The PDK used here is ASAP7 with modified .lib files: the timing, capacitance and power values were changed, while the .lef, .gds and wire RC files are unchanged. All results below are for the modified .lib, and differ from what the original PDK gives.

===== src/rtl/alu_seq_if.sv =====
// Handshake bus for alu_seq: operand/op request side and result/flag response side.
// The DUT takes the slave modport; the producer/consumer takes the master modport.
interface alu_seq_if #(
    parameter int WIDTH = 8
);
    logic             in_valid;
    logic             in_ready;
    logic [WIDTH-1:0] a;
    logic [WIDTH-1:0] b;
    logic [2:0]       op;
    logic             out_valid;
    logic             out_ready;
    logic [WIDTH-1:0] result;
    logic             carry;
    logic             overflow;
    logic             zero;

    modport slave (
        input  in_valid, a, b, op, out_ready,
        output in_ready, out_valid, result, carry, overflow, zero
    );

    modport master (
        output in_valid, a, b, op, out_ready,
        input  in_ready, out_valid, result, carry, overflow, zero
    );
endinterface


===== src/rtl/alu_seq.sv =====
// Registered ALU with valid/ready handshakes: single-cycle add/sub/logic ops and a
// WIDTH-step shift-add unsigned multiply, with carry/overflow/zero flags.
module alu_seq #(
    parameter int WIDTH = 8
) (
    input  logic      clk,
    input  logic      rst_n,
    alu_seq_if.slave  bus
);
    localparam int CW = $clog2(WIDTH + 1);

    localparam logic [2:0] OP_ADD = 3'b000;
    localparam logic [2:0] OP_SUB = 3'b001;
    localparam logic [2:0] OP_MUL = 3'b010;
    localparam logic [2:0] OP_AND = 3'b100;
    localparam logic [2:0] OP_OR  = 3'b101;
    localparam logic [2:0] OP_XOR = 3'b110;
    localparam logic [2:0] OP_NOR = 3'b111;

    typedef enum logic [1:0] {IDLE, MUL, DONE} state_t;

    state_t             state_q, state_d;
    logic [2*WIDTH-1:0] mcand_q, mcand_d;
    logic [WIDTH-1:0]   mplier_q, mplier_d;
    logic [2*WIDTH-1:0] acc_q, acc_d;
    logic [CW-1:0]      cnt_q, cnt_d;
    logic [WIDTH-1:0]   result_q, result_d;
    logic               carry_q, carry_d;
    logic               ovf_q, ovf_d;
    logic               zero_q, zero_d;

    logic [WIDTH:0]     sum_w;
    logic [WIDTH:0]     diff_w;
    logic [2*WIDTH-1:0] acc_step;

    // Signed overflow: operands agree in sign (add) or differ (sub) and the result sign flips.
    function automatic logic add_ovf(input logic signed [WIDTH-1:0] x,
                                     input logic signed [WIDTH-1:0] y,
                                     input logic signed [WIDTH-1:0] r);
        return (x[WIDTH-1] == y[WIDTH-1]) && (r[WIDTH-1] != x[WIDTH-1]);
    endfunction

    function automatic logic sub_ovf(input logic signed [WIDTH-1:0] x,
                                     input logic signed [WIDTH-1:0] y,
                                     input logic signed [WIDTH-1:0] r);
        return (x[WIDTH-1] != y[WIDTH-1]) && (r[WIDTH-1] != x[WIDTH-1]);
    endfunction

    assign sum_w    = {1'b0, bus.a} + {1'b0, bus.b};
    assign diff_w   = {1'b0, bus.a} - {1'b0, bus.b};
    assign acc_step = mplier_q[0] ? (acc_q + mcand_q) : acc_q;

    always_comb begin
        state_d  = state_q;
        mcand_d  = mcand_q;
        mplier_d = mplier_q;
        acc_d    = acc_q;
        cnt_d    = cnt_q;
        result_d = result_q;
        carry_d  = carry_q;
        ovf_d    = ovf_q;
        zero_d   = zero_q;

        case (state_q)
            IDLE: begin
                if (bus.in_valid) begin
                    if (bus.op == OP_MUL) begin
                        mcand_d  = {{WIDTH{1'b0}}, bus.a};
                        mplier_d = bus.b;
                        acc_d    = '0;
                        cnt_d    = '0;
                        state_d  = MUL;
                    end else begin
                        carry_d = 1'b0;
                        ovf_d   = 1'b0;
                        case (bus.op)
                            OP_ADD: begin
                                result_d = sum_w[WIDTH-1:0];
                                carry_d  = sum_w[WIDTH];
                                ovf_d    = add_ovf($signed(bus.a), $signed(bus.b),
                                                   $signed(sum_w[WIDTH-1:0]));
                            end
                            OP_SUB: begin
                                result_d = diff_w[WIDTH-1:0];
                                carry_d  = diff_w[WIDTH];
                                ovf_d    = sub_ovf($signed(bus.a), $signed(bus.b),
                                                   $signed(diff_w[WIDTH-1:0]));
                            end
                            OP_AND:  result_d = bus.a & bus.b;
                            OP_OR:   result_d = bus.a | bus.b;
                            OP_XOR:  result_d = bus.a ^ bus.b;
                            OP_NOR:  result_d = ~(bus.a | bus.b);
                            default: result_d = '0;  // reserved opcode yields a defined zero
                        endcase
                        zero_d  = (result_d == '0);
                        state_d = DONE;
                    end
                end
            end
            MUL: begin
                acc_d    = acc_step;
                mcand_d  = mcand_q << 1;
                mplier_d = mplier_q >> 1;
                cnt_d    = cnt_q + 1'b1;
                if (cnt_q == CW'(WIDTH - 1)) begin
                    result_d = acc_step[WIDTH-1:0];
                    carry_d  = |acc_step[2*WIDTH-1:WIDTH];
                    ovf_d    = |acc_step[2*WIDTH-1:WIDTH];
                    zero_d   = (acc_step[WIDTH-1:0] == '0);
                    state_d  = DONE;
                end
            end
            DONE: begin
                if (bus.out_ready) state_d = IDLE;
            end
            default: state_d = IDLE;
        endcase
    end

    always_ff @(posedge clk) begin
        if (!rst_n) begin
            state_q  <= IDLE;
            mcand_q  <= '0;
            mplier_q <= '0;
            acc_q    <= '0;
            cnt_q    <= '0;
            result_q <= '0;
            carry_q  <= 1'b0;
            ovf_q    <= 1'b0;
            zero_q   <= 1'b0;
        end else begin
            state_q  <= state_d;
            mcand_q  <= mcand_d;
            mplier_q <= mplier_d;
            acc_q    <= acc_d;
            cnt_q    <= cnt_d;
            result_q <= result_d;
            carry_q  <= carry_d;
            ovf_q    <= ovf_d;
            zero_q   <= zero_d;
        end
    end

    assign bus.in_ready  = (state_q == IDLE);
    assign bus.out_valid = (state_q == DONE);
    assign bus.result    = result_q;
    assign bus.carry     = carry_q;
    assign bus.overflow  = ovf_q;
    assign bus.zero      = zero_q;
endmodule


===== src/flat_wrapper.sv =====
// flat-port wrapper written by rule: the top's interface ports become plain ports
module alu_seq_flat 
#(
    parameter int WIDTH = 8
)
  (clk, rst_n, bus_in_valid, bus_a, bus_b, bus_op, bus_out_ready, bus_in_ready, bus_out_valid, bus_result, bus_carry, bus_overflow, bus_zero);
  alu_seq_if #(.WIDTH(WIDTH)) bus_i ();
  input  logic clk;
  input  logic rst_n;
  input wire logic [$bits(bus_i.in_valid)-1:0] bus_in_valid;
  input wire logic [$bits(bus_i.a)-1:0] bus_a;
  input wire logic [$bits(bus_i.b)-1:0] bus_b;
  input wire logic [$bits(bus_i.op)-1:0] bus_op;
  input wire logic [$bits(bus_i.out_ready)-1:0] bus_out_ready;
  output wire logic [$bits(bus_i.in_ready)-1:0] bus_in_ready;
  output wire logic [$bits(bus_i.out_valid)-1:0] bus_out_valid;
  output wire logic [$bits(bus_i.result)-1:0] bus_result;
  output wire logic [$bits(bus_i.carry)-1:0] bus_carry;
  output wire logic [$bits(bus_i.overflow)-1:0] bus_overflow;
  output wire logic [$bits(bus_i.zero)-1:0] bus_zero;
  assign bus_i.in_valid = bus_in_valid;
  assign bus_i.a = bus_a;
  assign bus_i.b = bus_b;
  assign bus_i.op = bus_op;
  assign bus_i.out_ready = bus_out_ready;
  assign bus_in_ready = bus_i.in_ready;
  assign bus_out_valid = bus_i.out_valid;
  assign bus_result = bus_i.result;
  assign bus_carry = bus_i.carry;
  assign bus_overflow = bus_i.overflow;
  assign bus_zero = bus_i.zero;
  alu_seq #(.WIDTH(WIDTH)) u_core (.clk(clk), .rst_n(rst_n), .bus(bus_i));
endmodule

===== config.mk =====
export PLATFORM = asap7
export DESIGN_NAME = alu_seq_flat
export DESIGN_NICKNAME = d
export VERILOG_FILES = /design/src/rtl/alu_seq_if.sv /design/src/rtl/alu_seq.sv /design/src/flat_wrapper.sv
export SDC_FILE = /design/constraint.sdc
export NUM_CORES = 1
export LEC_CHECK = 0
export BUFFER_PORTS_ARGS = -buffer_cell BUFx3_ASAP7_75t_R
export CAP_MARGIN = 10
export CORE_MARGIN = 2.5
export CORE_UTILIZATION = 65
export CORNER = WC
export CTS_BUF_LIST = BUFx8_ASAP7_75t_R BUFx16f_ASAP7_75t_R
export DETAILED_ROUTE_END_ITERATION = 16
export HOLD_SLACK_MARGIN = 8.0
export PLACE_DENSITY = 0.95
export SYNTH_ARGS = -nofsm -noshare
export SYNTH_HDL_FRONTEND = slang
export SYNTH_SLANG_ARGS = --single-unit
export TNS_END_PERCENT = 20
export WC_NLDM_LIB_FILES = /design/modified/asap7sc7p5t_AO_RVT_SS_nldm_211120.lib /design/modified/asap7sc7p5t_INVBUF_RVT_SS_nldm_220122.lib /design/modified/asap7sc7p5t_OA_RVT_SS_nldm_211120.lib /design/modified/asap7sc7p5t_SIMPLE_RVT_SS_nldm_211120.lib /design/modified/asap7sc7p5t_SEQ_RVT_SS_nldm_220123.lib

===== constraint.sdc =====
# times in ps, capacitances in fF
create_clock -name clk -period 3160 [get_ports clk]
set_input_delay 316 -clock clk [delete_from_list [all_inputs] [get_ports clk]]
set_output_delay 316 -clock clk [all_outputs]
set_load 0.5 [all_outputs]

===== asap7_excerpts/config.mk =====
# Some lines of asap7/config.mk
# A value set with ?= is a default, which the design's own settings replace.
export DONT_USE_CELLS          = *x1p*_ASAP7* *xp*_ASAP7*
export DONT_USE_CELLS          += SDF* ICG*
export IO_PLACER_H             ?= M4
export IO_PLACER_V             ?= M5
export MIN_ROUTING_LAYER       ?= M2
export MIN_CLK_ROUTING_LAYER   ?= M4
export MAX_ROUTING_LAYER       ?= M7

===== asap7_excerpts/tech.lef =====
# Some lines of asap7/lef/asap7_tech_1x_201209.lef
LAYER M2
  TYPE ROUTING ;
  DIRECTION HORIZONTAL ;
  WIDTH 0.018 ;
  PITCH 0.045 0.036 ;
END M2
LAYER M3
  TYPE ROUTING ;
  DIRECTION VERTICAL ;
  PITCH 0.036 ;
  WIDTH 0.018 ;
END M3
LAYER M4
  TYPE ROUTING ;
  DIRECTION HORIZONTAL ;
  PITCH 0.048 ;
  WIDTH 0.024 ;
END M4
LAYER M5
  TYPE ROUTING ;
  DIRECTION VERTICAL ;
  PITCH 0.048 ;
  WIDTH 0.024 ;
END M5
LAYER M6
  TYPE ROUTING ;
  DIRECTION HORIZONTAL ;
  PITCH 0.064 ;
  WIDTH 0.032 ;
END M6
LAYER M7
  TYPE ROUTING ;
  DIRECTION VERTICAL ;
  PITCH 0.064 ;
  WIDTH 0.032 ;
  TYPE ROUTING ;
  DIRECTION VERTICAL ;
END M7
# Some lines of asap7/lef/asap7sc7p5t_28_R_1x_220121a.lef
SITE asap7sc7p5t
  CLASS CORE ;
  SIZE 0.054 BY 0.270 ;
END asap7sc7p5t

===== asap7_excerpts/setRC.tcl =====
# Some lines of asap7/setRC.tcl
# Resistance in kohm and capacitance in fF, per um of wire. Final timing uses extracted values instead.
set_layer_rc -layer M2 -resistance 4.62311E-02 -capacitance 1.84542E-01
set_layer_rc -layer M3 -resistance 3.63251E-02 -capacitance 1.53955E-01
set_layer_rc -layer M4 -resistance 2.03083E-02 -capacitance 1.89434E-01
set_layer_rc -layer M5 -resistance 1.93005E-02 -capacitance 1.71593E-01
set_layer_rc -layer M6 -resistance 1.18619E-02 -capacitance 1.76146E-01
set_layer_rc -layer M7 -resistance 1.25311E-02 -capacitance 1.47030E-01
set_wire_rc -signal -resistance 3.23151E-02 -capacitance 1.73323E-01
set_wire_rc -clock -resistance 5.13971E-02 -capacitance 1.44549E-01

===== asap7_excerpts/modified/cells.lib =====
/* Modified .lib (not the original ASAP7 values) */
/* An excerpt, not the whole library; the values are the modified ones that the flow read. It holds,
   for a selection of cell families, the type with the most instances after synthesis of the first
   run. Some cells of the worst setup path after layout of the first run are included. Some of that
   path's arcs have their delay table, with only the index points near the path's slews and loads.
   Of an arc's conditions, only those that set its delay on the path are kept. The other tables are
   samples, cut to their first index points. All files have the units and conditions of the first.
   Everything else is left out. */
/* /design/modified/asap7sc7p5t_AO_RVT_SS_nldm_211120.lib (modified) */
library (asap7sc7p5t_AO_RVT_SS_nldm_211120) {
  delay_model : table_lookup;
  capacitive_load_unit (1,ff);
  leakage_power_unit : "1pW";
  time_unit : "1ps";
  voltage_unit : "1V";
  input_threshold_pct_fall : 50;
  input_threshold_pct_rise : 50;
  nom_voltage : 0.63;
  output_threshold_pct_fall : 50;
  output_threshold_pct_rise : 50;
  slew_lower_threshold_pct_fall : 10;
  slew_lower_threshold_pct_rise : 10;
  slew_upper_threshold_pct_fall : 90;
  slew_upper_threshold_pct_rise : 90;
  lu_table_template (delay_template_7x7_x1) {
    variable_1 : input_net_transition;
    variable_2 : total_output_net_capacitance;
  }
  power_lut_template (power_template_7x7_x1) {
    variable_1 : input_transition_time;
    variable_2 : total_output_net_capacitance;
  }
  cell (AO21x1_ASAP7_75t_R) {
    area : 0.08748;
    leakage_power () {
      value : 1212.63;
    }
    pin (Y) {
      direction : output;
      function : "(A1 * A2) + (B)";
      timing () {
        related_pin : "B";
        timing_sense : positive_unate;
        timing_type : combinational;
        when : "(!A1 * A2)";
        cell_fall (delay_template_7x7_x1) {
          index_1 ("20, 40");
          index_2 ("0.72, 1.44");
          values ( \
            "58.9822, 66.8121", \
            "66.9365, 74.7705" \
          );
        }
      }
      internal_power () {
        related_pin : "B";
        when : "(!A1 * !A2)";
        rise_power (power_template_7x7_x1) {
          index_1 ("5, 10, 20");
          index_2 ("0.72, 1.44, 2.88");
          values ( \
            "0.0933012, 0.0963619, 0.098701", \
            "0.0905985, 0.0937777, 0.0963378", \
            "0.0856295, 0.0884424, 0.0916275" \
          );
        }
      }
    }
    pin (A1) {
      direction : input;
      capacitance : 0.370444;
    }
    pin (A2) {
      direction : input;
      capacitance : 0.380341;
    }
    pin (B) {
      direction : input;
      capacitance : 0.380982;
    }
  }
  cell (AO32x1_ASAP7_75t_R) {
    area : 0.11664;
    pin (Y) {
      direction : output;
      function : "(A1 * A2 * A3) + (B1 * B2)";
      timing () {
        related_pin : "B1";
        timing_sense : positive_unate;
        timing_type : combinational;
        when : "(A1 * A2 * !A3 * B2)";
        cell_fall (delay_template_7x7_x1) {
          index_1 ("10, 20, 40, 80");
          index_2 ("0.72, 1.44");
          values ( \
            "73.6737, 82.5722", \
            "78.1921, 87.1097", \
            "88.6484, 97.5348", \
            "107.542, 116.69" \
          );
        }
      }
    }
    pin (A1) {
      direction : input;
      capacitance : 0.336224;
    }
    pin (A2) {
      direction : input;
      capacitance : 0.275655;
    }
    pin (A3) {
      direction : input;
      capacitance : 0.310431;
    }
    pin (B1) {
      direction : input;
      capacitance : 0.299082;
    }
    pin (B2) {
      direction : input;
      capacitance : 0.268628;
    }
  }
}
/* /design/modified/asap7sc7p5t_INVBUF_RVT_SS_nldm_220122.lib (modified) */
library (asap7sc7p5t_INVBUF_RVT_SS_nldm_211120) {
  lu_table_template (delay_template_7x7_x1) {
    variable_1 : input_net_transition;
    variable_2 : total_output_net_capacitance;
  }
  power_lut_template (power_template_7x7_x1) {
    variable_1 : input_transition_time;
    variable_2 : total_output_net_capacitance;
  }
  cell (BUFx2_ASAP7_75t_R) {
    area : 0.0729;
    leakage_power () {
      value : 1584.16;
    }
    pin (Y) {
      direction : output;
      function : "A";
      internal_power () {
        related_pin : "A";
        rise_power (power_template_7x7_x1) {
          index_1 ("5, 10, 20");
          index_2 ("1.44, 2.88, 5.76");
          values ( \
            "0.182122, 0.190417, 0.196909", \
            "0.179605, 0.187622, 0.194183", \
            "0.174065, 0.180859, 0.187785" \
          );
        }
      }
    }
    pin (A) {
      direction : input;
      capacitance : 0.4052;
    }
  }
  cell (BUFx3_ASAP7_75t_R) {
    area : 0.08748;
    pin (Y) {
      direction : output;
      function : "A";
      timing () {
        related_pin : "A";
        timing_sense : positive_unate;
        timing_type : combinational;
        cell_rise (delay_template_7x7_x1) {
          index_1 ("5, 10, 20");
          index_2 ("5.76, 11.52");
          values ( \
            "54.2127, 75.5863", \
            "57.2028, 78.5864", \
            "63.4965, 84.8726" \
          );
        }
      }
    }
    pin (A) {
      direction : input;
      capacitance : 0.470166;
    }
  }
  cell (INVx1_ASAP7_75t_R) {
    area : 0.04374;
    leakage_power () {
      value : 374.794;
    }
    pin (Y) {
      direction : output;
      function : "!A";
      timing () {
        related_pin : "A";
        timing_sense : negative_unate;
        timing_type : combinational;
        cell_fall (delay_template_7x7_x1) {
          index_1 ("20, 40, 80, 160");
          index_2 ("0.72, 1.44, 2.88");
          values ( \
            "17.7173, 22.9601, 32.2641", \
            "23.8907, 31.2996, 42.4592", \
            "32.2187, 42.899, 58.557", \
            "43.599, 58.3468, 79.9229" \
          );
        }
      }
    }
    pin (A) {
      direction : input;
      capacitance : 0.381986;
    }
  }
}
/* /design/modified/asap7sc7p5t_OA_RVT_SS_nldm_211120.lib (modified) */
library (asap7sc7p5t_OA_RVT_SS_nldm_211120) {
  lu_table_template (delay_template_7x7_x1) {
    variable_1 : input_net_transition;
    variable_2 : total_output_net_capacitance;
  }
  cell (OA211x2_ASAP7_75t_R) {
    area : 0.11664;
    leakage_power () {
      value : 1997.8;
    }
    pin (Y) {
      direction : output;
      function : "(A1 * B * C) + (A2 * B * C)";
    }
    pin (A1) {
      direction : input;
      capacitance : 0.37559;
    }
    pin (A2) {
      direction : input;
      capacitance : 0.399564;
    }
    pin (B) {
      direction : input;
      capacitance : 0.302902;
    }
    pin (C) {
      direction : input;
      capacitance : 0.311379;
    }
  }
  cell (OAI21x1_ASAP7_75t_R) {
    area : 0.11664;
    pin (Y) {
      direction : output;
      function : "(!A1 * !A2) + (!B)";
      timing () {
        related_pin : "A1";
        timing_sense : negative_unate;
        timing_type : combinational;
        cell_rise (delay_template_7x7_x1) {
          index_1 ("20, 40, 80");
          index_2 ("0.72, 1.44, 2.88");
          values ( \
            "26.3903, 32.689, 45.2332", \
            "33.6038, 41.0798, 53.4889", \
            "43.0057, 52.6852, 69.4459" \
          );
        }
      }
    }
    pin (A1) {
      direction : input;
      capacitance : 0.853439;
    }
    pin (A2) {
      direction : input;
      capacitance : 0.725725;
    }
    pin (B) {
      direction : input;
      capacitance : 0.969075;
    }
  }
}
/* /design/modified/asap7sc7p5t_SIMPLE_RVT_SS_nldm_211120.lib (modified) */
library (asap7sc7p5t_SIMPLE_RVT_SS_nldm_211120) {
  lu_table_template (delay_template_7x7_x1) {
    variable_1 : input_net_transition;
    variable_2 : total_output_net_capacitance;
  }
  cell (AND2x2_ASAP7_75t_R) {
    area : 0.08748;
    leakage_power () {
      value : 1242.15;
    }
    pin (Y) {
      direction : output;
      function : "(A * B)";
      timing () {
        related_pin : "A";
        timing_sense : positive_unate;
        timing_type : combinational;
        cell_rise (delay_template_7x7_x1) {
          index_1 ("5, 10, 20");
          index_2 ("1.44, 2.88");
          values ( \
            "33.7146, 40.4748", \
            "35.4136, 42.1704", \
            "38.5347, 45.2705" \
          );
        }
      }
    }
    pin (A) {
      direction : input;
      capacitance : 0.331147;
    }
    pin (B) {
      direction : input;
      capacitance : 0.362887;
    }
  }
  cell (FAx1_ASAP7_75t_R) {
    area : 0.20412;
    pin (CON) {
      direction : output;
      function : "(!A * !B) + (!A * !CI) + (!B * !CI)";
      timing () {
        related_pin : "B";
        timing_sense : negative_unate;
        timing_type : combinational;
        when : "(!A * CI)";
        cell_rise (delay_template_7x7_x1) {
          index_1 ("20, 40, 80");
          index_2 ("0.72, 1.44");
          values ( \
            "43.736, 55.6047", \
            "51.1733, 63.0349", \
            "65.0747, 78.6492" \
          );
        }
      }
    }
    pin (SN) {
      direction : output;
      function : "(A * B * !CI) + (A * !B * CI) + (!A * B * CI) + (!A * !B * !CI)";
    }
    pin (A) {
      direction : input;
      capacitance : 1.54691;
    }
    pin (B) {
      direction : input;
      capacitance : 1.69259;
    }
    pin (CI) {
      direction : input;
      capacitance : 1.28441;
    }
  }
  cell (MAJx2_ASAP7_75t_R) {
    area : 0.13122;
    leakage_power () {
      value : 2394.68;
    }
    pin (Y) {
      direction : output;
      function : "(A * B) + (A * C) + (B * C)";
    }
    pin (A) {
      direction : input;
      capacitance : 0.51141;
    }
    pin (B) {
      direction : input;
      capacitance : 0.962532;
    }
    pin (C) {
      direction : input;
      capacitance : 0.812011;
    }
  }
  cell (NAND2x1_ASAP7_75t_R) {
    area : 0.08748;
    leakage_power () {
      value : 846.517;
    }
    pin (Y) {
      direction : output;
      function : "(!A) + (!B)";
      timing () {
        related_pin : "A";
        timing_sense : negative_unate;
        timing_type : combinational;
        cell_rise (delay_template_7x7_x1) {
          index_1 ("5, 10");
          index_2 ("0.72, 1.44, 2.88");
          values ( \
            "24.9087, 32.8069, 48.2706", \
            "27.6448, 35.6108, 51.1386" \
          );
        }
      }
    }
    pin (A) {
      direction : input;
      capacitance : 0.934148;
    }
    pin (B) {
      direction : input;
      capacitance : 0.933688;
    }
  }
  cell (NOR2x1_ASAP7_75t_R) {
    area : 0.08748;
    leakage_power () {
      value : 1352.53;
    }
    pin (Y) {
      direction : output;
      function : "(!A * !B)";
      timing () {
        related_pin : "A";
        timing_sense : negative_unate;
        timing_type : combinational;
        cell_rise (delay_template_7x7_x1) {
          index_1 ("5, 10");
          index_2 ("0.72, 1.44");
          values ( \
            "14.9208, 19.8964", \
            "16.6672, 21.6797" \
          );
        }
      }
    }
    pin (A) {
      direction : input;
      capacitance : 0.761566;
    }
    pin (B) {
      direction : input;
      capacitance : 0.77408;
    }
  }
  cell (OR3x1_ASAP7_75t_R) {
    area : 0.08748;
    leakage_power () {
      value : 853.235;
    }
    pin (Y) {
      direction : output;
      function : "(A) + (B) + (C)";
    }
    pin (A) {
      direction : input;
      capacitance : 0.532704;
    }
    pin (B) {
      direction : input;
      capacitance : 0.495576;
    }
    pin (C) {
      direction : input;
      capacitance : 0.496081;
    }
  }
  cell (OR4x1_ASAP7_75t_R) {
    area : 0.10206;
    pin (Y) {
      direction : output;
      function : "(A) + (B) + (C) + (D)";
      timing () {
        related_pin : "D";
        timing_sense : positive_unate;
        timing_type : combinational;
        cell_rise (delay_template_7x7_x1) {
          index_1 ("80, 160, 320");
          index_2 ("0.72, 1.44");
          values ( \
            "57.4109, 64.4173", \
            "74.1706, 81.397", \
            "95.9303, 103.859" \
          );
        }
      }
    }
    pin (A) {
      direction : input;
      capacitance : 0.537368;
    }
    pin (B) {
      direction : input;
      capacitance : 0.494584;
    }
    pin (C) {
      direction : input;
      capacitance : 0.490677;
    }
    pin (D) {
      direction : input;
      capacitance : 0.509198;
    }
  }
  cell (XNOR2x2_ASAP7_75t_R) {
    area : 0.16038;
    leakage_power () {
      value : 1935.18;
    }
    pin (Y) {
      direction : output;
      function : "(A * B) + (!A * !B)";
      timing () {
        related_pin : "A";
        timing_sense : positive_unate;
        timing_type : combinational;
        when : "B";
        cell_rise (delay_template_7x7_x1) {
          index_1 ("5, 10");
          index_2 ("1.44, 2.88, 5.76");
          values ( \
            "31.2591, 37.028, 46.9956", \
            "32.5564, 38.3273, 48.2959" \
          );
        }
      }
    }
    pin (A) {
      direction : input;
      capacitance : 0.739797;
    }
    pin (B) {
      direction : input;
      capacitance : 0.704209;
    }
  }
}
/* /design/modified/asap7sc7p5t_SEQ_RVT_SS_nldm_220123.lib (modified) */
library (asap7sc7p5t_SEQ_RVT_SS_nldm_220123) {
  lu_table_template (delay_template_7x7) {
    variable_1 : input_net_transition;
    variable_2 : total_output_net_capacitance;
  }
  power_lut_template (passive_power_template_7x1) {
    variable_1 : input_transition_time;
  }
  cell (DFFHQNx1_ASAP7_75t_R) {
    area : 0.2916;
    leakage_power () {
      value : 1637.08;
    }
    pin (QN) {
      direction : output;
      function : "IQN";
      timing () {
        related_pin : "CLK";
        timing_sense : non_unate;
        timing_type : rising_edge;
        cell_rise (delay_template_7x7) {
          index_1 ("5, 10, 20");
          index_2 ("0.72, 1.44");
          values ( \
            "74.405, 82.6575", \
            "76.3565, 84.6034", \
            "80.3312, 88.5727" \
          );
        }
      }
    }
    pin (CLK) {
      direction : input;
      capacitance : 0.330512;
      internal_power () {
        when : "(!D * !QN)";
        fall_power (passive_power_template_7x1) {
          index_1 ("5, 10");
          values ( \
            "0.830396, 0.826526" \
          );
        }
      }
    }
    pin (D) {
      direction : input;
      capacitance : 0.388297;
    }
    ff (IQN,IQNN) {
      clocked_on : "CLK";
      next_state : "!D";
    }
  }
}

(results with the modified .lib)
# After elaboration in Yosys (flattened, before gate mapping)
# Index checks and enable logic that the tools add are counted.
[word_totals]
output_inout_bits = 13
memories = 0
word_cells = 85
latchBits = 0
ram_bits = 0
reg_bits = 57
rom_bits = 0
in_bits = 23
[op_classes]
div_mod_pow = 0
n_reduce_logical = 11
bitwise_logic = 4
multipliers = 0
muxes = 39
order_cmp = 0
addsub = 4
n_eq_ne = 18
n_shift = 0
[ops]
columns = ["cell", "count"]
rows = [
  ["$mux 16", 5],
  ["$mux 8", 8],
  ["$pmux 16 s2", 2],
  ["$pmux 8 s6", 1],
  ["$pmux 8 s2", 2],
  ["$add 16x16->16", 1],
  ["$logic_not 8->1", 2],
  ["$eq 3x3->1 const B", 4],
  ["$pmux 1 s2", 5],
  ["$add 8x8->9", 1],
  ["$sub 8x8->9", 1],
  ["$and 8x8->8", 1],
  ["$mux 1", 8],
  ["$mux 2", 4],
  ["$mux 4", 2],
  ["$not 8->8", 1],
  ["$or 8x8->8", 1],
  ["$pmux 4 s2", 1],
  ["$reduce_or 8->1", 1],
  ["$xor 8x8->8", 1],
  ["$ne 2x2->1 const B", 3],
  ["$pmux 2 s3", 1],
  ["$reduce_and 3->1", 2],
  ["$add 4x1->4 const B", 1],
  ["other kinds (13)", 17],
]

# Depth between registers and ports, before layout
# Gate-level depths: netlist of the first run.
[depth]
word_depth = 10
mapped_depth = 17
mapped_depth_nobuf = 16

# Worst setup path after synthesis of the first run
# No wires, ideal clock.
[synth_timing]
path_type = "input to register"
start = "input bus_b[0]"
end = "register u_core.result_q[7], in the netlist u_core.bus.result[7]"
setup_slack_ps = 1866.1
n_path_buf = 2
arrival_time_ps = 1283.0
path_stages = 17
setup_ps = 10.8
t_required_ps = 3149.2
path_cell_list = "BUFx2 -> AND2x2 -> FAx1 -> INVx1 -> MAJx2 -> MAJx2 -> MAJx2 -> MAJx2 -> FAx1 -> OR4x1 -> INVx1 -> AO221x1 -> AO32x1 -> AO221x1 -> OR4x1 -> AND3x1 -> BUFx2"
[synth_between]
elab_chain_len = 8
word_cells_on_any_way = 9
classes_between = "add/sub: 2; mux: 7"
[synth_rtl]
columns = ["element", "line", "rtl"]
rows = [
  ["start: declaration", "flat_wrapper.sv:12", "input wire logic [$bits(bus_i.b)-1:0] bus_b;"],
  ["$sub 8x8->9 / $add 8x8->9 (equally long branches)", "alu_seq.sv:50, alu_seq.sv:49", ""],
  ["$pmux 8 s6 (*)", "alu_seq.sv:76", "case (bus.op)"],
  ["$mux 8 (*)", "alu_seq.sv:67", "if (bus.op == OP_MUL) begin"],
  ["$mux 8 (*)", "alu_seq.sv:66", "if (bus.in_valid) begin"],
  ["$mux 8 (*)", "alu_seq.sv:64", "case (state_q)"],
  ["$mux 8 (*)", "alu_seq.sv:67", ""],
  ["$mux 8 (*)", "alu_seq.sv:66", ""],
  ["$pmux 8 s2 (*)", "alu_seq.sv:64", ""],
  ["end signal: assignment", "alu_seq.sv:137", "result_q <= result_d;"],
  ["end: declaration", "alu_seq.sv:27", "logic [WIDTH-1:0] result_q, result_d;"],
]
# Every way passes the cells marked *; elsewhere a longest branch is shown, timed or not. The select of a mux whose other input is x is not followed.
# A chain may end at the register's enable or synchronous reset.

# Worst setup path in the final report of the first run
[layout_timing]
start = "input bus_a[1]"
end = "register u_core.zero_q, in the netlist u_core.bus.zero"
[layout_between]
elab_chain_len = 10
word_cells_on_any_way = 14
classes_between = "add/sub: 2; mux: 7; bitwise: 4; reduce/logical: 1"
[layout_rtl]
columns = ["element", "line", "rtl"]
rows = [
  ["start: declaration", "flat_wrapper.sv:11", "input wire logic [$bits(bus_i.a)-1:0] bus_a;"],
  ["branches (longest 2 deep; another with $sub 8x8->9)", "--", ""],
  ["$pmux 8 s6 (*)", "alu_seq.sv:76", ""],
  ["$mux 8 (*)", "alu_seq.sv:67", ""],
  ["$mux 8 (*)", "alu_seq.sv:66", ""],
  ["$mux 8 (*)", "alu_seq.sv:64", ""],
  ["$logic_not 8->1 (*)", "alu_seq.sv:95", "zero_d = (result_d == '0);"],
  ["$mux 1 (*)", "alu_seq.sv:67", ""],
  ["$mux 1 (*)", "alu_seq.sv:66", ""],
  ["$pmux 1 s2 (*)", "alu_seq.sv:64", ""],
  ["end signal: assignment", "alu_seq.sv:140", "zero_q <= zero_d;"],
  ["end: declaration", "alu_seq.sv:30", "logic zero_q, zero_d;"],
]
# Every way passes the cells marked *. The select of a mux whose other input is x is not followed.

# Use of the excerpt's cells after synthesis of the first run
[synth_cells_by_type]
columns = ["cell", "count", "total_area_um2"]
rows = [
  ["INVx1", 61, 2.668],
  ["BUFx2", 60, 4.374],
  ["DFFHQNx1", 57, 16.621],
  ["AO21x1", 44, 3.849],
  ["NAND2x1", 42, 3.674],
  ["NOR2x1", 39, 3.412],
  ["AND2x2", 37, 3.237],
  ["OA211x2", 31, 3.616],
  ["OR3x1", 30, 2.624],
  ["MAJx2", 22, 2.887],
  ["XNOR2x2", 21, 3.368],
  ["OAI21x1", 14, 1.633],
  ["AO32x1", 10, 1.166],
  ["OR4x1", 7, 0.714],
  ["FAx1", 5, 1.021],
  ["BUFx3", 1, 0.087],
  ["other types (27)", 178, 23.284],
  ["all cells", 659, 78.236],
]

# Slew, load and delay along the final worst setup path of the first run
# Extracted parasitics: loads include the wires, and delays are computed at the effective capacitance, not at the whole load.
[layout_launch]
path_type = "input to register"
port_arrival_ps = 316.0
[layout_path_arcs]
columns = ["cell", "arc", "edges", "input_wire_delay_ps", "in_slew_ps", "fanout", "load_fF", "arc_delay_ps"]
rows = [
  ["BUFx3", "A->Y", "rise->rise", 0.0, 0.1, 8, 6.01, 52.0],
  ["INVx1", "A->Y", "rise->fall", 0.3, 59.6, 2, 2.19, 43.8],
  ["FAx1", "B->CON", "fall->rise", 0.1, 48.6, 1, 0.43, 49.2],
  ["INVx1", "A->Y", "rise->fall", 0.0, 65.7, 2, 2.42, 48.2],
  ["MAJx2", "C->Y", "fall->fall", 0.2, 53.5, 1, 0.95, 64.5],
  ["MAJx2", "C->Y", "fall->fall", 0.1, 21.8, 4, 2.36, 61.4],
  ["MAJx2", "C->Y", "fall->fall", 0.1, 30.0, 1, 0.93, 57.4],
  ["MAJx2", "C->Y", "fall->fall", 0.1, 21.6, 1, 1.47, 57.2],
  ["FAx1", "CI->CON", "fall->rise", 0.1, 24.5, 6, 3.95, 93.2],
  ["OR4x1", "D->Y", "rise->rise", 0.1, 177.8, 1, 0.53, 74.7],
  ["INVx1", "A->Y", "rise->fall", 0.0, 24.2, 1, 0.47, 17.0],
  ["AO221x1", "C->Y", "fall->fall", 0.0, 15.2, 1, 0.52, 76.7],
  ["AO32x1", "B1->Y", "fall->fall", 0.0, 30.1, 1, 0.42, 79.8],
  ["AO221x1", "A2->Y", "fall->fall", 0.0, 31.9, 2, 1.03, 89.2],
  ["AO21x1", "B->Y", "fall->fall", 0.1, 39.2, 1, 1.27, 72.5],
  ["OAI21x1", "A1->Y", "fall->rise", 0.1, 35.8, 1, 0.77, 32.5],
]
[layout_path_end]
arrival_time_ps = 1286.9
t_required_ps = 3265.6
setup_slack_ps = 1978.7

(results with the modified .lib)
==> key figures, run 1 <==
Clock network
  – Worst-Skew Late Latency: 133 ps
  – CTS Sinks: 57
  – Hold buffers post-CTS: 0
  – Resized Gates After CTS: 0
  – CTS root buffer: BUFx8
  – CTS buffer count: 9
  – CTS tree: built
  – Post-CTS setup buffer count: 0
  – Clock-pin transition on the worst setup and hold timing paths: 32 ps
  – CTS max path bufs: 2
  – H-tree level count: 3

Die
  – # IOs: 36
  – Die Y: 16.0 µm
  – Row count: 39
  – Initial Util: 68.1%
  – Core area: 115 µm²
  – Total die area: 255 µm²
  – Width of the die: 16.0 µm

Synth
  – Top post-synthesis cells by area: DFFHQNx1 21%, BUFx2 5.6%, AO21x1 4.9%, NAND2x1 4.7%, OA211x2 4.6%
  – Syn nets: 687
  – Synth Cell Area: 78.2 µm²
  – Synthesized area per cell: 0.119 µm²
  – Post-synth top area share: 21.2%
  – Post-synth top area cell: DFFHQNx1
  – Ys Warns: 1
  – Sequential area share after synthesis: 21.2%
  – #FFs+latches synth: 57
  – Post-synthesis cell count: 659
  – Cell variety after synth: 43

Routing
  – Post-Route WL: 1610 µm
  – 1st-iter DRT viols: 185
  – Routed wire length on M4: 192 µm
  – M3 WL: 842 µm
  – Vias per cell: 8.23
  – Highest metal used: M5
  – DRC: 0
  – First-pass DRT Iterations: 4
  – M2 wire length: 539 µm
  – Antenna-violating nets left: 0
  – Per-cell routed wire length: 2.24 µm
  – Via count: 5908

STA
  – Final period util: 37.4%
  – Worst Tran Pin Value: 195 ps
  – Setup total negative slack: 0 ps
  – Slew HR: 39.0%
  – Peak Freq: 847 MHz
  – Hold Violations, Final: 0
  – Final WS setup: 1979 ps
  – Final clock skew: 6.30 ps
  – RSZ-0062 raised after global routing: false
  – Slew Limit Fails: 0
  – Fin crit period: 1181 ps
  – Setup violators final: 0

Critical path
  – CP Class: input port to flip-flop
  – RR Endpoint: u_core.bus.overflow
  – Worst r2r path cells: 11
  – Crit end category: flip-flop
  – Worst Path Required: 3266 ps
  – Startpoint types: input port
  – Worst path arrival time: 1287 ps
  – R2R Path Start: u_core.mcand_q[1]
  – Setup crit start: bus_a[1]
  – R2r setup slk: 2278 ps
  – CP Max Fanout: 8

Layout
  – Share of layout cells above drive strength 1: 37.0%
  – Area added between synthesis and finish: 3.60%
  – Ant. Diodes: 0
  – Final net count: 663

Run
  – # Max-Cap Violations: 0

Global routing
  – Largest net degree at the start of global routing: 49
  – GRT overflow: 0
  – Global-route total usage across every layer: 7.43%
  – Vias in the first global route: 5328
  – First-pass GRT wire length: 2580 µm

Power and ir drop
  – Leak: 748 nW
  – Peak VDD IR: 0.726 mV
  – Power Density: 848 nW/µm²

Worst hold path
  – Hold Crit Depth: 1
  – Hold_sp: u_core.mplier_q[2]
  – Worst Hold End: u_core.mplier_q[1]
  – Hold Crit Class: flip-flop to flip-flop

Placed design
  – Buffers on Ports: 35
  – HPWL after detailed placement: 1210 µm
  – Global placer's final weighted congestion: 0.586
  – Pre-CTS setup slack: 1861 ps

Status
  – Status: complete, no violations
[cells by family (layout without fill, tap and decap cells)]
logic type,Yosys count,after routing,synth area share [%]
DFF,57,57,21.2
adders and majority gates,27,27,4.99
AOI/OAI and AO/OA,186,186,29.1
buffers and inverters,137,118,11.6
xor gates and xnor gates,41,41,8.40
and+or+nand+nor,211,211,24.7
[worst max path at each step]
| stage | end | slack [ps] | cells past startpoint |
|---|---|---|---|
| 3_5_place_dp | u_core.bus.zero | 1861 | 16 |
| 6_report | u_core.bus.zero | 1979 | 16 |
| 3_3_place_gp | u_core.bus.zero | 1883 | 16 |
| 4_1_cts | u_core.bus.zero | 1993 | 16 |
| 5_1_grt | u_core.bus.zero | 1956 | 16 |
| 2_1_floorplan | u_core.bus.result[7] | 1866 | 17 |
[layout make-up]
type | instances | area [µm²]
Fill cell | 523 | 33.8
Multi-Input combinational cell | 465 | 52.5
Clock buffer | 12 | 2.54
Inverter | 62 | 2.74
Clock inverter | 4 | 0.539
Timing Repair Buffer | 40 | 3.79
Tap cell | 78 | 2.27
Sequential cell | 57 | 16.6
[cells in the mapped netlist (all sizes together)]
cell	instances
AND4	12
OR2	8
OR4	8
XOR2	20
OA222	3
OA211	31
AOI22	2
MAJ	22
INV	62
NAND2	42
XNOR2	21
NAND3	3
NOR3	1
AO32	10
AND3	24
OAI21	14
BUF	75
AOI21	11
AND5	1
AO22	1
OA221	2
OA22	7
AO222	3
OR3	30
AND2	37
OA21	21
AO211	2
NOR2	39
DFFHQN	57
OR5	6
AO221	11
AOI211	19
OAI22	5
FA	5
AO21	44
[state kept, by name, summed over array words and instances (netlist names)]
register,flops
u_core.acc_q,16
u_core.bus.carry,1
u_core.bus.overflow,1
u_core.bus.result,8
u_core.bus.zero,1
u_core.cnt_q,4
u_core.mcand_q,16
u_core.mplier_q,8
u_core.state_q,2
[routing by layer]
| metal | vias up | GRT usage, % |
|---|---|---|
| M4 | 41 | 2.31 |
| M1 | 2244 | - |
| M7 | - | 0 |
| M2 | 3197 | 15.7 |
| M6 | 0 | 0 |
| M5 | 0 | 1.85 |
| M3 | 426 | 15.8 |
[cells in the final DEF, fill, tap and decap left out, types with 11 or more instances in the layout]
cell type,synthesis,layout
XNOR2x2,21,21
AOI21x1,11,11
NOR2x1,39,39
OAI21x1,14,14
MAJx2,22,22
AND3x1,24,24
XOR2x2,20,20
OA21x2,21,21
OA211x2,31,31
NAND2x1,42,42
DFFHQNx1,57,57
AO21x1,44,44
AO221x1,11,11
INVx1,61,61
AOI211x1,19,19
OR3x1,30,30
BUFx3,1,35
AND2x2,37,37
[worst max-delay path, cell delays in order]
cell	delay (ps)
BUFx3	52
INVx1	44
FAx1	49
INVx1	48
MAJx2	64
MAJx2	61
MAJx2	57
MAJx2	57
FAx1	93
OR4x1	75
INVx1	17
AO221x1	77
AO32x1	80
AO221x1	89
AO21x1	73
OAI21x1	33
[power breakdown]
part           switching (mW)  total, mW  internal [mW]
sequential           0.000531     0.0331         0.0325
clock                 0.00604     0.0232         0.0171
combinational         0.00447     0.0125        0.00738
[per-stage QoR]
stage               hold WS, ps  power, mW  instances  instance area [µm²]  util [%]
finish                     99.7     0.0688        718                 81.1      70.6
global route                108     0.0699        718                 81.1      70.6
CTS                         101     0.0688        718                 81.1      70.6
detailed placement          103     0.0467        702                 78.0      67.9
global placement            102     0.0465        702                 78.0      67.9
floorplan                  98.8     0.0454        659                 78.2         -
Note: power is estimated with default switching activity, not from simulation.
==> run 2, diff against run 1 <==
CORE_UTILIZATION = 56   (was 65)
PLACE_DENSITY = 0.9   (was 0.95)
clock period = 1000 ps   (was 3160 ps; I/O delays follow)
(results with the modified .lib)
==> key figures, run 2 (synthesis results as in run 1) <==
Status
  – Status: complete, no violations

Critical path
  – Crit end category: flip-flop
  – Crit-path cells: BUFx3, INVx1, AND2x4, FAx1, INVx2, MAJx2, MAJx2, MAJx2, MAJx2, FAx1, OR4x1, INVx1, AO221x1, AO32x1, AO221x1, AO21x1, OAI21x1
  – CP bufs+invs: 4
  – CP top delay family: adder cells
  – CP max stage cell: AO221x1
  – CP Class: input port to flip-flop
  – CP max stage delay: 90 ps
  – CP most frequent cell: MAJx2
  – Worst Path Required: 1102 ps
  – Startpoint types: input port
  – CP Max Fanout: 4
  – Worst path arrival time: 991 ps

Layout
  – Fin util: 59.7%
  – Largest regs: u_core.acc_q (16), u_core.mcand_q (16)
  – Most frequent cells in the layout: 59 x INVx1, 57 x DFFHQNx1, 44 x AO21x1
  – Final net count: 671
  – # fillers: 634
  – Most common cell after layout, fill and taps aside: INVx1
  – Area added between synthesis and finish: 4.36%
  – Share of layout cells above drive strength 1: 38.0%
  – Ant. Diodes: 0

STA
  – Slew HR: 39.6%
  – Final period util: 88.9%
  – Fin crit period: 889 ps
  – Setup violators final: 0
  – Worst Tran Pin Value: 193 ps
  – Hold Violations, Final: 0
  – Slew Limit Fails: 0
  – Final WS setup: 111 ps
  – Final clock skew: 6.30 ps
  – Peak Freq: 1120 MHz
  – RSZ-0062 raised after global routing: false

Clock network
  – CTS root buffer: BUFx8
  – CTS tree: built
  – CTS buffer count: 9
  – Post-CTS setup buffer count: 0
  – Clock-pin transition on the worst setup and hold timing paths: 33 ps
  – CTS Sinks: 57
  – H-tree level count: 3
  – Resized Gates After CTS: 0
  – Worst-Skew Late Latency: 129 ps
  – Hold buffers post-CTS: 0
  – CTS max path bufs: 2

Power and ir drop
  – Sw Pwr: 0.0342 mW
  – Leak: 757 nW
  – Power Density: 2440 nW/µm²
  – Seq pwr share: 52.3%
  – Switch share: 17.1%
  – Internal Power: 0.165 mW
  – Peak VDD IR: 1.06 mV
  – Comb power frac: 19.9%
  – Power Total: 0.200 mW
  – Clock share of power: 27.8%

Routing
  – DRC: 0
  – Per-cell routed wire length: 2.25 µm
  – 1st-iter DRT viols: 201
  – Post-Route WL: 1650 µm
  – Vias per cell: 8.18
  – Via count: 5997
  – First-pass DRT Iterations: 4
  – Antenna-violating nets left: 0

Die
  – Die Y: 16.8 µm
  – Core area: 137 µm²
  – Row count: 43
  – Total die area: 283 µm²
  – # IOs: 36
  – Initial Util: 57.2%
  – Width of the die: 16.8 µm

Global routing
  – First-pass GRT wire length: 2660 µm
  – Largest net degree at the start of global routing: 39
  – Vias in the first global route: 5589
  – GRT overflow: 0
  – Global-route total usage across every layer: 6.97%

Placed design
  – Pre-CTS setup slack: -23.7 ps
  – Global placer's final weighted congestion: 0.578
  – Buffers on Ports: 35
  – HPWL after detailed placement: 1230 µm

Worst hold path
  – Hold Crit Class: input port to flip-flop

Run
  – # Max-Cap Violations: 0
-- run 2: cell types whose count changed in the layout (fill, tap and decap cells not counted), sizes merged --
cell     previous run  this run
CKINVDC             1         0
BUF                52        58
INV                65        67
-- run 2: worst register-to-register path: cells and delay by family (launching register included) --
kind	cells	stage delay, ps
AO/OA/AOI/OAI	3	245
adder cells (fa/ha/maj)	2	130
flip-flops	1	122
AND/OR/NAND/NOR	6	387
-- run 2: through the flow --
stage / TNS [ps] / area, µm² / hold WS (ps) / instances
final: 0 / 81.6 / 57.4 / 733
after global routing: 0 / 81.6 / 55.2 / 733
after CTS: 0 / 81.6 / 55.6 / 733
after detailed placement: -46.6 / 79.4 / 103 / 718
after global placement: -4.83 / 79.4 / 102 / 718
after floorplan: -24.3 / 78.5 / 98.8 / 659
-- run 2: layer usage --
layer	vias up	wire length [µm]	global-route usage, %
M7	-	0	0
M6	0	0	0
M5	0	31	1.33
M4	39	198	2.38
M3	399	889	15.7
M2	3301	532	13.9
M1	2258	-	-
-- run 2: path summary, 6_finish.rpt --
path	cells after the start	slack, ps	start	end
worst max-delay path	17	111	bus_a[0]	u_core.bus.zero
worst min-delay path	3	57	bus_out_ready	u_core.state_q[1]
worst max register to register	11	115	u_core.mcand_q[0]	u_core.bus.overflow
worst min register to register	1	102	u_core.mplier_q[1]	u_core.mplier_q[0]
-- run 2: cell type report --
| type | count | area [µm²] | area share (%) |
|---|---|---|---|
| multi-input combinational | 465 | 52.6 | 64.4 |
| sequential | 57 | 16.6 | 20.4 |
| timing repair buffer | 48 | 4.96 | 6.07 |
| inverter | 62 | 2.76 | 3.38 |
| tap | 86 | 2.51 | 3.07 |
| clock buffer | 10 | 1.75 | 2.14 |
| clock inverter | 5 | 0.452 | 0.554 |
-- run 2: power by group through the flow --
| stage | Clock, mW | Combinational [mW] | Sequential (mW) |
|---|---|---|---|
| 5_1_grt | 0.0575 | 0.0412 | 0.104 |
| 2_1_floorplan | 0 | 0.0348 | 0.107 |
| 3_5_place_dp | 0 | 0.0395 | 0.108 |
| 3_3_place_gp | 0 | 0.0390 | 0.108 |
| 6_report | 0.0556 | 0.0397 | 0.104 |
| 4_1_cts | 0.0556 | 0.0396 | 0.104 |
==> run 3, diff against run 2 <==
CORE_UTILIZATION = 31   (was 56)
PLACE_DENSITY = 0.48   (was 0.9)
(results with the modified .lib)
==> key figures, run 3 (synthesis results as in run 1) <==
Layout
  – Share of layout cells above drive strength 1: 38.0%
  – Area added between synthesis and finish: 6.32%
  – Ant. Diodes: 0
  – # fillers: 1191
  – Largest regs: u_core.acc_q (16), u_core.mcand_q (16)
  – Final non-filler cell total: 763
  – Most frequent cells in the layout: 59 x INVx1, 57 x DFFHQNx1, 44 x AO21x1
  – Most common cell after layout, fill and taps aside: INVx1
  – Fin area: 83.2 µm²
  – Final net count: 671

Clock network
  – Clock-pin transition on the worst setup and hold timing paths: 35 ps
  – Resized Gates After CTS: 0
  – Worst-Skew Late Latency: 133 ps
  – H-tree level count: 3
  – CTS tree: built
  – CTS buffer count: 9
  – CTS max path bufs: 2
  – Hold buffers post-CTS: 0
  – CTS Sinks: 57
  – Post-CTS setup buffer count: 0
  – CTS root buffer: BUFx8

STA
  – Slew HR: 22.3%
  – Worst Tran Pin Value: 249 ps
  – Slew Limit Fails: 0
  – Hold Violations, Final: 0
  – RSZ-0062 raised after global routing: false
  – Fin crit period: 894 ps
  – Final period util: 89.4%
  – Final clock skew: 6.34 ps
  – Peak Freq: 1120 MHz
  – Setup violators final: 0

Routing
  – First-pass DRT Iterations: 2
  – Vias per cell: 7.62
  – Post-Route WL: 1870 µm
  – Per-cell routed wire length: 2.45 µm
  – DRC: 0
  – Antenna-violating nets left: 0
  – Via count: 5816
  – 1st-iter DRT viols: 178

Placed design
  – Buffers on Ports: 35
  – Post-Place Cells: 748
  – HPWL after detailed placement: 1390 µm
  – Placed cell area: 80.3 µm²
  – Global placer's final weighted congestion: 0.527

Power and ir drop
  – Leak: 769 nW
  – Power Density: 2650 nW/µm²
  – Peak VDD IR: 1.05 mV

Global routing
  – Vias in the first global route: 5373
  – GRT overflow: 0
  – First-pass GRT wire length: 2910 µm
  – Largest net degree at the start of global routing: 39
  – Global-route total usage across every layer: 5.17%

Die
  – # IOs: 36
  – Row count: 58
  – Die Y: 20.9 µm
  – Width of the die: 20.9 µm
  – Total die area: 436 µm²
  – Core area: 248 µm²
  – Initial Util: 31.6%

Critical path
  – CP Max Fanout: 4
  – Worst path arrival time: 999 ps
  – Startpoint types: input port
  – Crit end category: flip-flop
  – Worst Path Required: 1105 ps
  – CP Class: input port to flip-flop

Run
  – # Max-Cap Violations: 0

Worst hold path
  – Hold Crit Class: input port to flip-flop

Status
  – Status: complete, no violations
-- run 3: cell types whose count changed in the layout (fill, tap and decap cells not counted), sizes merged --
cell	delta
BUF	+3
INV	-3
-- run 3: per-stage QoR --
step / hold WS, ps / total power [mW] / setup WS [ps] / setup TNS [ps] / util [%]
floorplan: 98.8 / 0.142 / -24.3 / -24.3 / -
global placement: 103 / 0.148 / -22.0 / -40.6 / 32.4
detailed placement: 102 / 0.149 / -30.4 / -57.2 / 32.4
CTS: 52.0 / 0.221 / 109 / 0 / 33.6
global route: 51.4 / 0.225 / 69.8 / 0 / 33.6
finish: 53.8 / 0.220 / 106 / 0 / 33.6
-- run 3: metal layers --
layer	vias up	global-route usage, %	wire length, µm
M3	224	10.7	943
M7	-	0	0
M4	29	1.75	117
M6	0	0	0
M1	2258	-	-
M5	0	0.959	33
M2	3305	11.5	779
-- run 3: power by group --
group          internal, mW  switching (mW)  total [mW]
Combinational        0.0248          0.0147      0.0401
Clock                0.0566          0.0190      0.0757
Sequential            0.103         0.00171       0.104
Total                 0.184          0.0355       0.220
-- run 3: worst max-delay path: stages --
cell and delay, ps:
BUFx3 34, INVx1 23, AND2x4 38, FAx1 46, INVx2 36, MAJx2 63
MAJx2 58, MAJx2 53, MAJx2 54, FAx1 77, OR4x1 59, INVx1 15
AO221x1 74, AO32x1 81, AO221x1 90, AO21x1 69, OAI21x1 27
-- run 3: cell type report --
cell class                 instances  area (µm²)  area share (%)
clock inverter                     2       0.146           0.175
multi-input combinational        465        52.6            63.2
inverter                          62        2.76            3.31
tap                              116        3.38            4.07
sequential                        57        16.6            20.0
clock buffer                      13        2.71            3.26
timing repair buffer              48        4.96            5.96
-- run 3: final timing paths --
path / startpoint / to / slack, ps / depth (start not counted)
worst min register to register: u_core.mplier_q[3] / u_core.mplier_q[2] / 102 / 1
worst max register to register: u_core.mcand_q[1] / u_core.bus.overflow / 117 / 11
worst min-delay path: bus_out_ready / u_core.state_q[1] / 54 / 3
worst max-delay path: bus_a[0] / u_core.bus.zero / 106 / 17
